==> src/rtl/pwm_multi.sv <==
// pwm_multi: multi-channel PWM generator with shared prescaler and phase
// counter, edge/center-aligned modes and period-boundary shadow registers.
//
// Ports:
//   clk          system clock
//   reset        asynchronous, active-high reset
//   en           global enable; 0 holds counters at 0 and drives outputs low
//   dvsr         prescaler divisor; one phase step every dvsr+1 clocks
//   mode         0 = edge-aligned, 1 = center-aligned (captured on load)
//   duty         packed duty words, channel i = duty[i*(R+1) +: R+1]
//   load         one-cycle strobe capturing duty and mode
//   pwm_out      registered PWM outputs, one per channel
//   period_start one-clock pulse when the phase counter re-enters 0
//
// Edge mode: period 2^R ticks. Center mode: period 2*(2^R-1) ticks.
// Center mode needs R >= 2 so the down-count can reach the d == 1 boundary.

module pwm_multi #(
    parameter int CH = 4,
    parameter int R  = 10,
    parameter int W  = 32
) (
    input  logic                clk,
    input  logic                reset,
    input  logic                en,
    input  logic [W-1:0]        dvsr,
    input  logic                mode,
    input  logic [CH*(R+1)-1:0] duty,
    input  logic                load,
    output logic [CH-1:0]       pwm_out,
    output logic                period_start
);

    typedef enum logic {
        DIR_UP   = 1'b0,
        DIR_DOWN = 1'b1
    } dir_e;

    localparam logic [R-1:0] PH_MAX  = {R{1'b1}};
    localparam logic [R-1:0] PH_ONE  = {{(R-1){1'b0}}, 1'b1};
    localparam logic [W-1:0] PS_ONE  = {{(W-1){1'b0}}, 1'b1};
    localparam int           DW      = CH * (R + 1);

    // Prescaler and phase counter
    logic [W-1:0]  presc_q, presc_d;
    logic [R-1:0]  phase_q, phase_d;
    dir_e          dir_q, dir_d;

    // Shadow registers: pending (written by load), active (used by compare)
    logic [DW-1:0] duty_pend_q, duty_pend_d;
    logic [DW-1:0] duty_act_q, duty_act_d;
    logic          mode_pend_q, mode_pend_d;
    logic          mode_act_q, mode_act_d;
    logic          pend_q, pend_d;

    // Registered outputs
    logic [CH-1:0] pwm_q, pwm_d;
    logic          pstart_q, pstart_d;

    logic          tick;
    logic          boundary;

    // Prescaler. Using >= lets a lowered divisor take effect on the next
    // clock instead of running the counter all the way around 2^W.
    always_comb begin
        tick    = (presc_q == '0);
        presc_d = presc_q;
        if (!en) begin
            presc_d = '0;
        end else if (presc_q >= dvsr) begin
            presc_d = '0;
        end else begin
            presc_d = presc_q + PS_ONE;
        end
    end

    // Period boundary: the tick whose next phase value is 0.
    always_comb begin
        boundary = 1'b0;
        if (en && tick) begin
            if (mode_act_q) begin
                boundary = (dir_q == DIR_DOWN) && (phase_q == PH_ONE);
            end else begin
                boundary = (phase_q == PH_MAX);
            end
        end
    end

    // Phase counter and direction. Restarting at 0/up on every boundary also
    // gives a clean start when the active mode changes at that boundary.
    always_comb begin
        phase_d = phase_q;
        dir_d   = dir_q;
        if (!en) begin
            phase_d = '0;
            dir_d   = DIR_UP;
        end else if (tick) begin
            if (boundary) begin
                phase_d = '0;
                dir_d   = DIR_UP;
            end else if (!mode_act_q) begin
                phase_d = phase_q + PH_ONE;
            end else if (dir_q == DIR_UP) begin
                if (phase_q == PH_MAX) begin
                    // Turn around without repeating the top value.
                    phase_d = phase_q - PH_ONE;
                    dir_d   = DIR_DOWN;
                end else begin
                    phase_d = phase_q + PH_ONE;
                end
            end else begin
                phase_d = phase_q - PH_ONE;
            end
        end
    end

    // Shadow registers. While disabled there is no period to protect, so
    // settings go straight to active and the first enabled period uses them.
    always_comb begin
        duty_pend_d = duty_pend_q;
        mode_pend_d = mode_pend_q;
        duty_act_d  = duty_act_q;
        mode_act_d  = mode_act_q;
        pend_d      = pend_q;

        if (load) begin
            duty_pend_d = duty;
            mode_pend_d = mode;
        end

        if (!en || boundary) begin
            if (load) begin
                duty_act_d = duty;
                mode_act_d = mode;
                pend_d     = 1'b0;
            end else if (pend_q) begin
                duty_act_d = duty_pend_q;
                mode_act_d = mode_pend_q;
                pend_d     = 1'b0;
            end
        end else if (load) begin
            pend_d = 1'b1;
        end
    end

    // Per-channel compare against the current phase; registered, so the
    // output trails the phase counter by one clock.
    always_comb begin
        pwm_d = '0;
        for (int i = 0; i < CH; i++) begin
            pwm_d[i] = en && ({1'b0, phase_q} < duty_act_q[i*(R+1) +: R+1]);
        end
        pstart_d = boundary;
    end

    always_ff @(posedge clk or posedge reset) begin
        if (reset) begin
            presc_q     <= '0;
            phase_q     <= '0;
            dir_q       <= DIR_UP;
            duty_pend_q <= '0;
            duty_act_q  <= '0;
            mode_pend_q <= 1'b0;
            mode_act_q  <= 1'b0;
            pend_q      <= 1'b0;
            pwm_q       <= '0;
            pstart_q    <= 1'b0;
        end else begin
            presc_q     <= presc_d;
            phase_q     <= phase_d;
            dir_q       <= dir_d;
            duty_pend_q <= duty_pend_d;
            duty_act_q  <= duty_act_d;
            mode_pend_q <= mode_pend_d;
            mode_act_q  <= mode_act_d;
            pend_q      <= pend_d;
            pwm_q       <= pwm_d;
            pstart_q    <= pstart_d;
        end
    end

    assign pwm_out      = pwm_q;
    assign period_start = pstart_q;

endmodule

==> config.mk <==
export PLATFORM = ihp-sg13g2
export DESIGN_NAME = pwm_multi
export DESIGN_NICKNAME = d
export VERILOG_FILES = /design/src/rtl/pwm_multi.sv
export SDC_FILE = /design/constraint.sdc
export NUM_CORES = 1
export LEC_CHECK = 0
export BUFFER_PORTS_ARGS = -buffer_cell sg13g2_buf_2
export CAP_MARGIN = 5
export CORE_MARGIN = 25
export CORE_UTILIZATION = 50
export DETAILED_ROUTE_END_ITERATION = 12
export PLACE_DENSITY = 0.71
export SYNTH_ARGS = -nofsm -noshare
export SYNTH_HDL_FRONTEND = slang
export SYNTH_SLANG_ARGS = --single-unit
==> constraint.sdc <==
create_clock -name clk -period 4.3 [get_ports clk]
set_input_delay 0.645 -clock clk [delete_from_list [all_inputs] [get_ports clk]]
set_output_delay 0.645 -clock clk [all_outputs]
set_load 0.02 [all_outputs]
==> results by group, run 1 <==
GRT
  • Initial antenna violation count: 0
  • First-pass GRT wire length: 40900 µm
  • Gr usage total: 0.0760
  • Most crowded layer after global routing: Metal2
  • GR Util Metal4: 0.000768
  • Maximum number of pins on one net before global-route repair: 17
  • GRT Metal3 Usage: 0.123
  • Vias in the first global route: 6274
  • Routing usage on Metal2: 0.188
  • Gr ovfl total: 0

Final layout
  • Final Instance Area: 15900 µm²
  • Commonest non-fill, non-tap cell in the layout: dfrbpq_1
  • Share of cells above drive strength 1: 0.149
  • Layout area overhead: 16.0%
  • Commonest cells after routing, fill and taps aside: dfrbpq_1, buf_2, mux2_1, buf_1, inv_1
  • Fill count: 1376
  • Diode count: 0
  • Nets: 1007
  • Final Util: 0.593

Clock network
  • Total CTS buffers: 49
  • CTS tree: built
  • Clock Latency Late Sink: 0.37 ns
  • Clock transition at path regs: 0.03 ns
  • Post-CTS Setup Inserts: 0
  • Clock H-tree levels: 5
  • Clock root buffer: buf_8
  • # hold bufs at CTS: 0
  • CTS Buffer Depth: 3
  • Clk sinks: 139
  • Post_cts resized: 0

Drt
  • DRT antenna net count: 0
  • WL final: 26000 µm
  • Pre-antenna DRT Iters: 5
  • Via density: 6.40
  • Number of remaining DRC errors: 0
  • Vias: 5987
  • Starting DRT DRC Count: 489
  • Routed length per instance: 27.8 µm

Worst setup path
  • Max FO, Critical Path: 8
  • Cell Chain, Critical Path: nor4_1 > nand4_1 > or2_1 > a21oi_1 > o21ai_1 > buf_1 > buf_1 > buf_1 > mux2_1
  • Critical Path Most Common Cell: buf_1
  • CP Launch Type: register
  • Element type at the critical path end: register
  • Crit path kind: reg2reg
  • Flop2flop setup slack: 2.10 ns
  • Worst Path Required: 4.55 ns
  • Worst Path Arrival: 2.46 ns
  • CP max stage cell: o21ai_1
  • CP max stage delay: 0.29 ns

Power and ir drop
  • Max IR drop VDD: 3.91 mV
  • Pleak: 0.794 µW
  • Pwr Density: 249 nW/µm²

Synth
  • Top cells by area, synth: dfrbpq_1, mux2_1, nor3_1
  • Yosys top cell by area: dfrbpq_1
  • Mapped Area: 13700 µm²
  • Synth warn: 1
  • Yosys reg bits: 139
  • Prevailing post-synth register cell: dfrbpq_1
  • Sequential share of the synthesized area: 0.496
  • Mapped Avg Cell Area: 17.4 µm²
  • Mapped Nets: 870
  • Mapped Cells: 789
  • Yosys top cell area share: 0.496
  • Synth cell types: 32

Die
  • Starting Density: 0.511
  • Rows: 43
  • TAP cells: 0
  • Die footprint: 46500 µm²
  • Core area: 26800 µm²
  • I/O pin cnt: 86
  • Die span in y: 216 µm
  • Die width: 216 µm

Timing
  • Hold_ws: 0.290 ns
  • Minimum clock period: 2.20 ns
  • Clock Skews: 0.0121 ns
  • Final worst-path cycle share: 0.513
  • Rel. slew slack: 0.808
  • Total Neg Setup Slack: 0 ns
  • Final Hold Fails: 0
  • Final setup vio count: 0
  • Slew Limit Fails: 0
  • Max-fanout violation count: 1
  • Maximum clock frequency: 454 MHz
  • RSZ-0062 raised after global routing: false
  • Worst-Margin Slew: 0.482 ns

Status
  • Failing checks: fanout limit
  • Status: complete, but fails checks

Flow run
  • Max-Cap Viols: 0

Placement
  • Post-DP HPWL: 19900 µm
  • Count of input and output buffers: 85
  • Routability congestion estimate: 0.526
  • Post-DP Area: 14400 µm²

Worst hold path
  • Worst hold path class: reg2reg
==> final cells by class <==
type / instances / area, µm² / area share
Clock buffer: 49 / 1500 / 0.0945
Clock inverter: 11 / 59.9 / 0.00376
Inverter: 47 / 256 / 0.0161
Multi-Input combinational cell: 545 / 6090 / 0.382
Sequential cell: 139 / 6810 / 0.428
Timing Repair Buffer: 144 / 1200 / 0.0754
==> routing by layer <==
metal | up-vias | routed length [µm]
Metal1 | 3139 | -
Metal2 | 2722 | 13500
Metal4 | 2 | 765
Metal5 | - | 24
Metal3 | 124 | 11700
==> power by group <==
part / internal, µW / total, µW / switching, µW
Combinational: 195 / 398 / 203
Clock: 1110 / 1580 / 468
Sequential: 1910 / 1990 / 76.7
==> per-stage QoR <==
stage / power (µW) / std cells / setup slack [ns]
after floorplan: 2310 / 789 / 1.07
after global routing: 4090 / 935 / 1.90
after global placement: 2390 / 875 / 1.94
after detailed placement: 2400 / 875 / 1.88
final: 3970 / 935 / 2.10
after CTS: 3970 / 935 / 2.10
==> Yosys cell counts (14+ instances only) <==
library cell	n
dfrbpq_1	139
buf_1	36
mux2_1	81
xnor2_1	29
o21ai_1	44
nor2b_1	33
nor3_1	48
nand2b_1	37
nand3_1	23
buf_2	14
a21oi_1	41
a21o_1	14
nor2_1	46
nand2_1	34
nand4_1	20
nor4_1	20
inv_1	47
==> registers in the layout, indices dropped and copies added, names as in the netlist <==
| register | cells |
|---|---|
| duty_pend_q | 44 |
| period_start | 1 |
| pend_q | 1 |
| dir_q | 1 |
| mode_pend_q | 1 |
| pwm_out | 4 |
| phase_q | 10 |
| duty_act_q | 44 |
| presc_q | 32 |
| mode_act_q | 1 |
==> final timing paths <==
check,startpoint,to,depth (start not counted)
min in group asynchronous,reset,duty_pend_q[25],2
hold reg to reg,duty_act_q[43],duty_act_q[43],2
hold / removal,duty_act_q[43],duty_act_q[43],2
setup / recovery,presc_q[18],duty_act_q[1],9
max in group asynchronous,reset,duty_pend_q[14],6
setup reg to reg,presc_q[18],duty_act_q[1],9
==> logic make-up (layout without fill, tap and decap cells) <==
family / after synthesis / count (layout) / share of synthesized area
AO/OA/AOI/OAI: 123 / 123 / 0.0913
XOR/XNOR: 40 / 40 / 0.0423
buffers and inverters: 105 / 251 / 0.0600
flip-flops: 139 / 139 / 0.496
multiplexers: 81 / 81 / 0.107
AND/OR/NAND/NOR: 301 / 301 / 0.203
==> critical path: cells and delay by family, from the launching register on <==
| kind | cells | cell delay [ns] |
|---|---|---|
| AND/OR/NAND/NOR | 3 | 0.63 |
| buffers and inverters | 3 | 0.59 |
| AO/OA/AOI/OAI | 2 | 0.46 |
| flip-flops | 1 | 0.25 |
| multiplexers | 1 | 0.16 |
Note: power is estimated with default switching activity, not from simulation.
==> inputs of run 2 (changes only) <==
--- a/config.mk
+++ b/config.mk
@@ -10,7 +10,7 @@
 export CORE_MARGIN = 25
 export CORE_UTILIZATION = 50
 export DETAILED_ROUTE_END_ITERATION = 12
-export PLACE_DENSITY = 0.71
+export PLACE_DENSITY = 0.74
 export SYNTH_ARGS = -nofsm -noshare
 export SYNTH_HDL_FRONTEND = slang
 export SYNTH_SLANG_ARGS = --single-unit
==> constraint.sdc (replaced) <==
create_clock -name clk -period 1.8 [get_ports clk]
set_input_delay 0.27 -clock clk [delete_from_list [all_inputs] [get_ports clk]]
set_output_delay 0.27 -clock clk [all_outputs]
set_load 0.02 [all_outputs]
==> run 2 against run 1 <==
Against the previous run: the run still ends with fanout limit unresolved; global-route usage increased by 0.26 points; worst setup slack got worse by 2.0 ns; wire length increased by 3.0%; register-to-register slack got worse by 2.0 ns; clock power increased by 140%; worst hold slack got worse by 0.18 ns; die area unchanged; total power increased by 140%; clock skew decreased by 0.0036 ns; non-clock buffer count increased by 32; cell count increased by 3.4%; first-iteration DRC count decreased by 13%; critical endpoint is now duty_act_q[32].
==> results by group, run 2 (synthesized netlist as in run 1, its figures left out) <==
GRT
  • Vias in the first global route: 6334 (+0.96%)
  • Gr usage total: 0.0786 (+0.00260)
  • Maximum number of pins on one net before global-route repair: 17 (unchanged)
  • Initial antenna violation count: 0 (unchanged)
  • First-pass GRT wire length: 41900 µm (+2.6%)
  • Gr ovfl total: 0 (unchanged)

Die
  • Rows: 43 (unchanged)
  • Die footprint: 46500 µm² (unchanged)
  • I/O pin cnt: 86 (unchanged)
  • Die span in y: 216 µm (unchanged)
  • Die width: 216 µm (unchanged)
  • TAP cells: 0 (unchanged)
  • Starting Density: 0.511 (unchanged)
  • Core area: 26800 µm² (unchanged)

Timing
  • Slew Limit Fails: 0 (unchanged)
  • Final worst-path cycle share: 0.921 (+0.408)
  • Minimum clock period: 1.66 ns (-0.547 ns)
  • Total Neg Setup Slack: 0 ns (unchanged)
  • Hold_ws: 0.112 ns (-0.178 ns)
  • RSZ-0062 raised after global routing: false
  • Max-fanout violation count: 1 (unchanged)
  • Final setup vio count: 0 (unchanged)
  • Rel. slew slack: 0.858 (+0.0505)
  • Maximum clock frequency: 603 MHz (+33%)
  • Setup ws final: 0.142 ns (-1.95 ns)
  • Worst-Margin Slew: 0.356 ns (-0.127 ns)
  • Final Hold Fails: 0 (unchanged)
  • Clock Skews: 0.00840 ns (-0.00365 ns)

Final layout
  • Diode count: 0 (unchanged)
  • Share of cells above drive strength 1: 0.155 (+0.00646)
  • Nets: 1039 (+3.2%)
  • Non-filler instance count after layout: 967 (+3.4%)
  • Commonest cells after routing, fill and taps aside: dfrbpq_1, buf_2, buf_1, mux2_1, inv_1
  • Top Registers: duty_act_q: 44 flops, duty_pend_q: 44 flops, presc_q: 32 flops
  • Layout area overhead: 18.1%
  • Commonest non-fill, non-tap cell in the layout: dfrbpq_1

Worst setup path
  • CP Launch Type: register
  • Cell Chain, Critical Path: and4_1 > and4_1 > nand2b_1 > a21oi_1 > o21ai_1 > buf_4 > buf_2 > mux2_1
  • CP max stage delay: 0.26 ns (-0.03 ns)
  • Cell family contributing the most delay on the critical path: simple AND/OR/NAND/NOR gates
  • Critical Path Most Common Cell: and4_1
  • Worst Path Arrival: 1.91 ns (-0.55 ns)
  • Worst Path Required: 2.05 ns (-2.50 ns)
  • Crit. Startpoint: phase_q[0]
  • Max FO, Critical Path: 8 (unchanged)
  • Element type at the critical path end: register
  • CP bufs+invs: 2 (-1)
  • CP max stage cell: dfrbpq_1
  • RR Startpoint: phase_q[0]
  • Crit path kind: reg2reg

Clock network
  • CTS tree: built
  • Clock root buffer: buf_8
  • # hold bufs at CTS: 0 (unchanged)
  • Clk sinks: 139 (unchanged)
  • Total CTS buffers: 49 (unchanged)
  • Clock H-tree levels: 5 (unchanged)
  • Clock transition at path regs: 0.03 ns (about the same)
  • CTS Buffer Depth: 3 (unchanged)
  • Clock Latency Late Sink: 0.37 ns (about the same)

Drt
  • Routed length per instance: 27.7 µm (-0.37%)
  • Vias: 6146 (+2.7%)
  • Via density: 6.36 (-0.74%)
  • WL final: 26800 µm (+3.0%)
  • Number of remaining DRC errors: 0 (unchanged)
  • Pre-antenna DRT Iters: 5 (unchanged)
  • DRT antenna net count: 0 (unchanged)
  • Starting DRT DRC Count: 427 (-13%)

Flow run
  • Max-Cap Viols: 0 (unchanged)

Placement
  • Routability congestion estimate: 0.523 (-0.65%)
  • Dpl ws: 0.0475 ns (-1.83 ns)
  • Count of input and output buffers: 85 (unchanged)
  • Post-placement cell count: 904 (+3.3%)
  • Post-DP HPWL: 20500 µm (+3.2%)

Power and ir drop
  • Pleak: 0.784 µW (-1.4%)
  • Max IR drop VDD: 11.3 mV (+190%)
  • Pwr Density: 587 nW/µm² (+140%)

Status
  • Failing checks: fanout limit
  • Status: complete, but fails checks

Worst hold path
  • Worst hold path class: in2reg
  • Hold path start: duty[42]
-- run 2: stage by stage --
| step | instance area, µm² | util | power [µW] |
|---|---|---|---|
| final | 16200 | 0.604 | 9510 |
| after global routing | 16200 | 0.604 | 9810 |
| after detailed placement | 14600 | 0.544 | 5770 |
| after floorplan | 13700 | - | 5490 |
| after CTS | 16200 | 0.602 | 9530 |
| after global placement | 14600 | 0.544 | 5750 |
-- run 2: power by group --
part	internal [µW]	total, µW	switching (µW)
sequential	4570	4750	174
clock	2650	3750	1100
combinational	492	1010	519
total	7710	9510	1800
-- run 2: repair_timing --
| item | 4_1_cts | 5_1_grt |
|---|---|---|
| setup buffers | 0 | 3 |
| resized for setup | 0 | 1 |
| setup endpoints to repair | 0 | 45 |
-- run 2: path summary, 6_finish.rpt --
| path | endpoint | slack [ns] | cells past startpoint |
|---|---|---|---|
| worst max-delay path | duty_act_q[32] | 0.14 | 8 |
| worst min-delay path | duty_pend_q[42] | 0.11 | 2 |
| worst max register to register | duty_act_q[32] | 0.14 | 8 |
| worst min register to register | duty_act_q[43] | 0.30 | 2 |
| max in group asynchronous | presc_q[18] | 1.12 | 4 |
| min in group asynchronous | duty_act_q[25] | 0.33 | 3 |
-- run 2: routing by layer --
layer   track usage  vias up  wire [µm]
Metal5            0        -          0
Metal4      0.00125        0        779
Metal3        0.123      130      11500
Metal2        0.199     2806      14400
Metal1            -     3210          -
-- run 2: final cells by class --
| class | instances | area (µm²) |
|---|---|---|
| Multi-Input combinational cell | 545 | 6100 |
| Fill cell | 1347 | 10600 |
| Inverter | 47 | 258 |
| Sequential cell | 139 | 6810 |
| Clock buffer | 49 | 1500 |
| Timing Repair Buffer | 176 | 1470 |
| Clock inverter | 11 | 59.9 |
==> inputs of run 3 (changes only) <==
--- a/config.mk
+++ b/config.mk
@@ -10,7 +10,7 @@
 export CORE_MARGIN = 25
 export CORE_UTILIZATION = 50
 export DETAILED_ROUTE_END_ITERATION = 12
-export PLACE_DENSITY = 0.74
+export PLACE_DENSITY = 0.71
 export SYNTH_ARGS = -nofsm -noshare
 export SYNTH_HDL_FRONTEND = slang
 export SYNTH_SLANG_ARGS = --single-unit
==> constraint.sdc (replaced) <==
create_clock -name clk -period 1.85 [get_ports clk]
set_input_delay 0.2775 -clock clk [delete_from_list [all_inputs] [get_ports clk]]
set_output_delay 0.2775 -clock clk [all_outputs]
set_load 0.02 [all_outputs]
==> run 3 against run 2 <==
Against the previous run: the run still ends with fanout limit unresolved; non-clock buffer count increased by 1; die area unchanged; count of clock-buffer cells in the layout unchanged; core utilization increased by 0.13 points; cell count increased by 0.10%; global-route usage increased by 0.082 points; maximum frequency increased by 0.46%; worst setup slack improved by 0.058 ns; wire length increased by 1.0%; cell area increased by 0.21%; highest routed layer unchanged.
==> results by group, run 3 (synthesized netlist as in run 1, its figures left out) <==
Status
  • Status: complete, but fails checks
  • Failing checks: fanout limit

Clock network
  • Total CTS buffers: 49 (unchanged)
  • Clk sinks: 139 (unchanged)
  • Clock transition at path regs: 0.03 ns (about the same)
  • CTS tree: built
  • Clock H-tree levels: 5 (unchanged)
  • CTS Buffer Depth: 3 (unchanged)
  • Clock Latency Late Sink: 0.38 ns (about the same)
  • Clock root buffer: buf_8

GRT
  • Maximum number of pins on one net before global-route repair: 17 (unchanged)
  • First-pass GRT wire length: 42400 µm (+1.1%)
  • Gr usage total: 0.0794 (+0.000824)
  • Initial antenna violation count: 0 (unchanged)
  • Vias in the first global route: 6265 (-1.1%)
  • Gr ovfl total: 0 (unchanged)

Final layout
  • Top Registers: duty_act_q: 44 flops, duty_pend_q: 44 flops, presc_q: 32 flops
  • Commonest non-fill, non-tap cell in the layout: dfrbpq_1
  • Commonest cells after routing, fill and taps aside: dfrbpq_1, buf_2, buf_1, mux2_1, inv_1
  • Non-filler instance count after layout: 968 (+0.10%)
  • Share of cells above drive strength 1: 0.155 (-0.000160)
  • Diode count: 0 (unchanged)
  • Final Instance Area: 16200 µm² (+0.21%)
  • Layout area overhead: 18.3%
  • Nets: 1040 (+0.096%)
  • Fill count: 1347 (unchanged)

Worst hold path
  • Worst hold path class: in2reg

Worst setup path
  • CP Launch Type: register
  • Cell Chain, Critical Path: nor4_1 > nand4_1 > or2_1 > a21oi_1 > o21ai_1 > buf_4 > buf_1 > mux2_1
  • CP max stage delay: 0.23 ns (-0.03 ns)
  • CP bufs+invs: 2 (unchanged)
  • Worst Path Required: 2.09 ns (+0.04 ns)
  • Worst Path Arrival: 1.89 ns (-0.02 ns)
  • CP max stage cell: nor4_1
  • Crit path kind: reg2reg
  • Element type at the critical path end: register
  • Cell family contributing the most delay on the critical path: simple AND/OR/NAND/NOR gates
  • Max FO, Critical Path: 8 (unchanged)

Power and ir drop
  • Pwr Density: 572 nW/µm² (-2.6%)
  • Max IR drop VDD: 10.0 mV (-11%)
  • Pleak: 0.780 µW (-0.42%)

Timing
  • Minimum clock period: 1.65 ns (-0.00761 ns)
  • Maximum clock frequency: 606 MHz (+0.46%)
  • Worst-Margin Slew: 0.328 ns (-0.0278 ns)
  • Total Neg Setup Slack: 0 ns (unchanged)
  • Clock Skews: 0.0272 ns (+0.0188 ns)
  • Final worst-path cycle share: 0.892 (-0.0290)
  • RSZ-0062 raised after global routing: false
  • Max-fanout violation count: 1 (unchanged)
  • Slew Limit Fails: 0 (unchanged)
  • Final setup vio count: 0 (unchanged)
  • Rel. slew slack: 0.869 (+0.0111)
  • Final Hold Fails: 0 (unchanged)

Die
  • Die width: 216 µm (unchanged)
  • TAP cells: 0 (unchanged)
  • Rows: 43 (unchanged)
  • I/O pin cnt: 86 (unchanged)
  • Starting Density: 0.511 (unchanged)
  • Core area: 26800 µm² (unchanged)
  • Die footprint: 46500 µm² (unchanged)
  • Die span in y: 216 µm (unchanged)

Drt
  • Vias: 6127 (-0.31%)
  • Starting DRT DRC Count: 391 (-8.4%)
  • Via density: 6.33 (-0.41%)
  • DRT antenna net count: 0 (unchanged)
  • WL final: 27000 µm (+1.0%)
  • Number of remaining DRC errors: 0 (unchanged)
  • Pre-antenna DRT Iters: 5 (unchanged)
  • Routed length per instance: 27.9 µm (+0.91%)

Placement
  • Post-DP Area: 14600 µm² (+0.36%)
  • Post-placement cell count: 907 (+0.33%)
  • Count of input and output buffers: 85 (unchanged)
  • Post-DP HPWL: 20600 µm (+0.50%)
  • Routability congestion estimate: 0.520 (-0.48%)

Flow run
  • Max-Cap Viols: 0 (unchanged)
-- run 3: per-stage QoR --
step	power (µW)	hold slack (ns)	utilization	setup slack, ns
global placement	5580	0.284	0.545	0.191
floorplan	5340	0.266	-	0.152
CTS	9290	0.0919	0.604	0.153
global route	9590	0.0478	0.605	0.0103
detailed placement	5600	0.287	0.545	0.182
finish	9280	0.110	0.605	0.200
-- run 3: worst register-to-register path, stage delays in order (launching register included) --
cell and delay (ns):
dfrbpq_1 0.22, nor4_1 0.23, nand4_1 0.20, or2_1 0.17, a21oi_1 0.11, o21ai_1 0.11
buf_4 0.12, buf_1 0.17, mux2_1 0.17
-- run 3: worst paths after layout --
check | start | end | slack (ns) | depth (start not counted)
max | presc_q[3] | duty_act_q[28] | 0.20 | 8
min | duty[10] | duty_pend_q[10] | 0.11 | 2
max reg2reg | presc_q[3] | duty_act_q[28] | 0.20 | 8
min reg2reg | duty_act_q[43] | duty_act_q[43] | 0.29 | 2
max in group asynchronous | reset | pwm_out[3] | 1.16 | 4
min in group asynchronous | reset | presc_q[9] | 0.30 | 3
-- run 3: per-layer routing --
layer   vias to the layer above  global-route usage  wire [µm]
Metal1                     3212                   -          -
Metal2                     2796               0.200      14600
Metal3                      119               0.124      11700
Metal4                        0             0.00202        698
Metal5                        -                   0          0
-- run 3: what timing repair did --
item	CTS	global route
setup endpoints to repair	0	17
setup buffers	0	1
hold endpoints to repair	0	0
hold buffers	0	0
resized for setup	0	2
-- run 3: layout make-up --
type                            count  area, µm²  area share
Clock inverter                     11       59.9     0.00369
Clock buffer                       49       1500      0.0927
Timing Repair Buffer              177       1490      0.0920
Inverter                           47        258      0.0159
Multi-Input combinational cell    545       6110       0.376
Sequential cell                   139       6810       0.419
-- run 3: power by group --
| group | switching, µW | internal (µW) | total (µW) |
|---|---|---|---|
| sequential | 151 | 4450 | 4600 |
| combinational | 525 | 482 | 1010 |
| clock | 1100 | 2580 | 3680 |
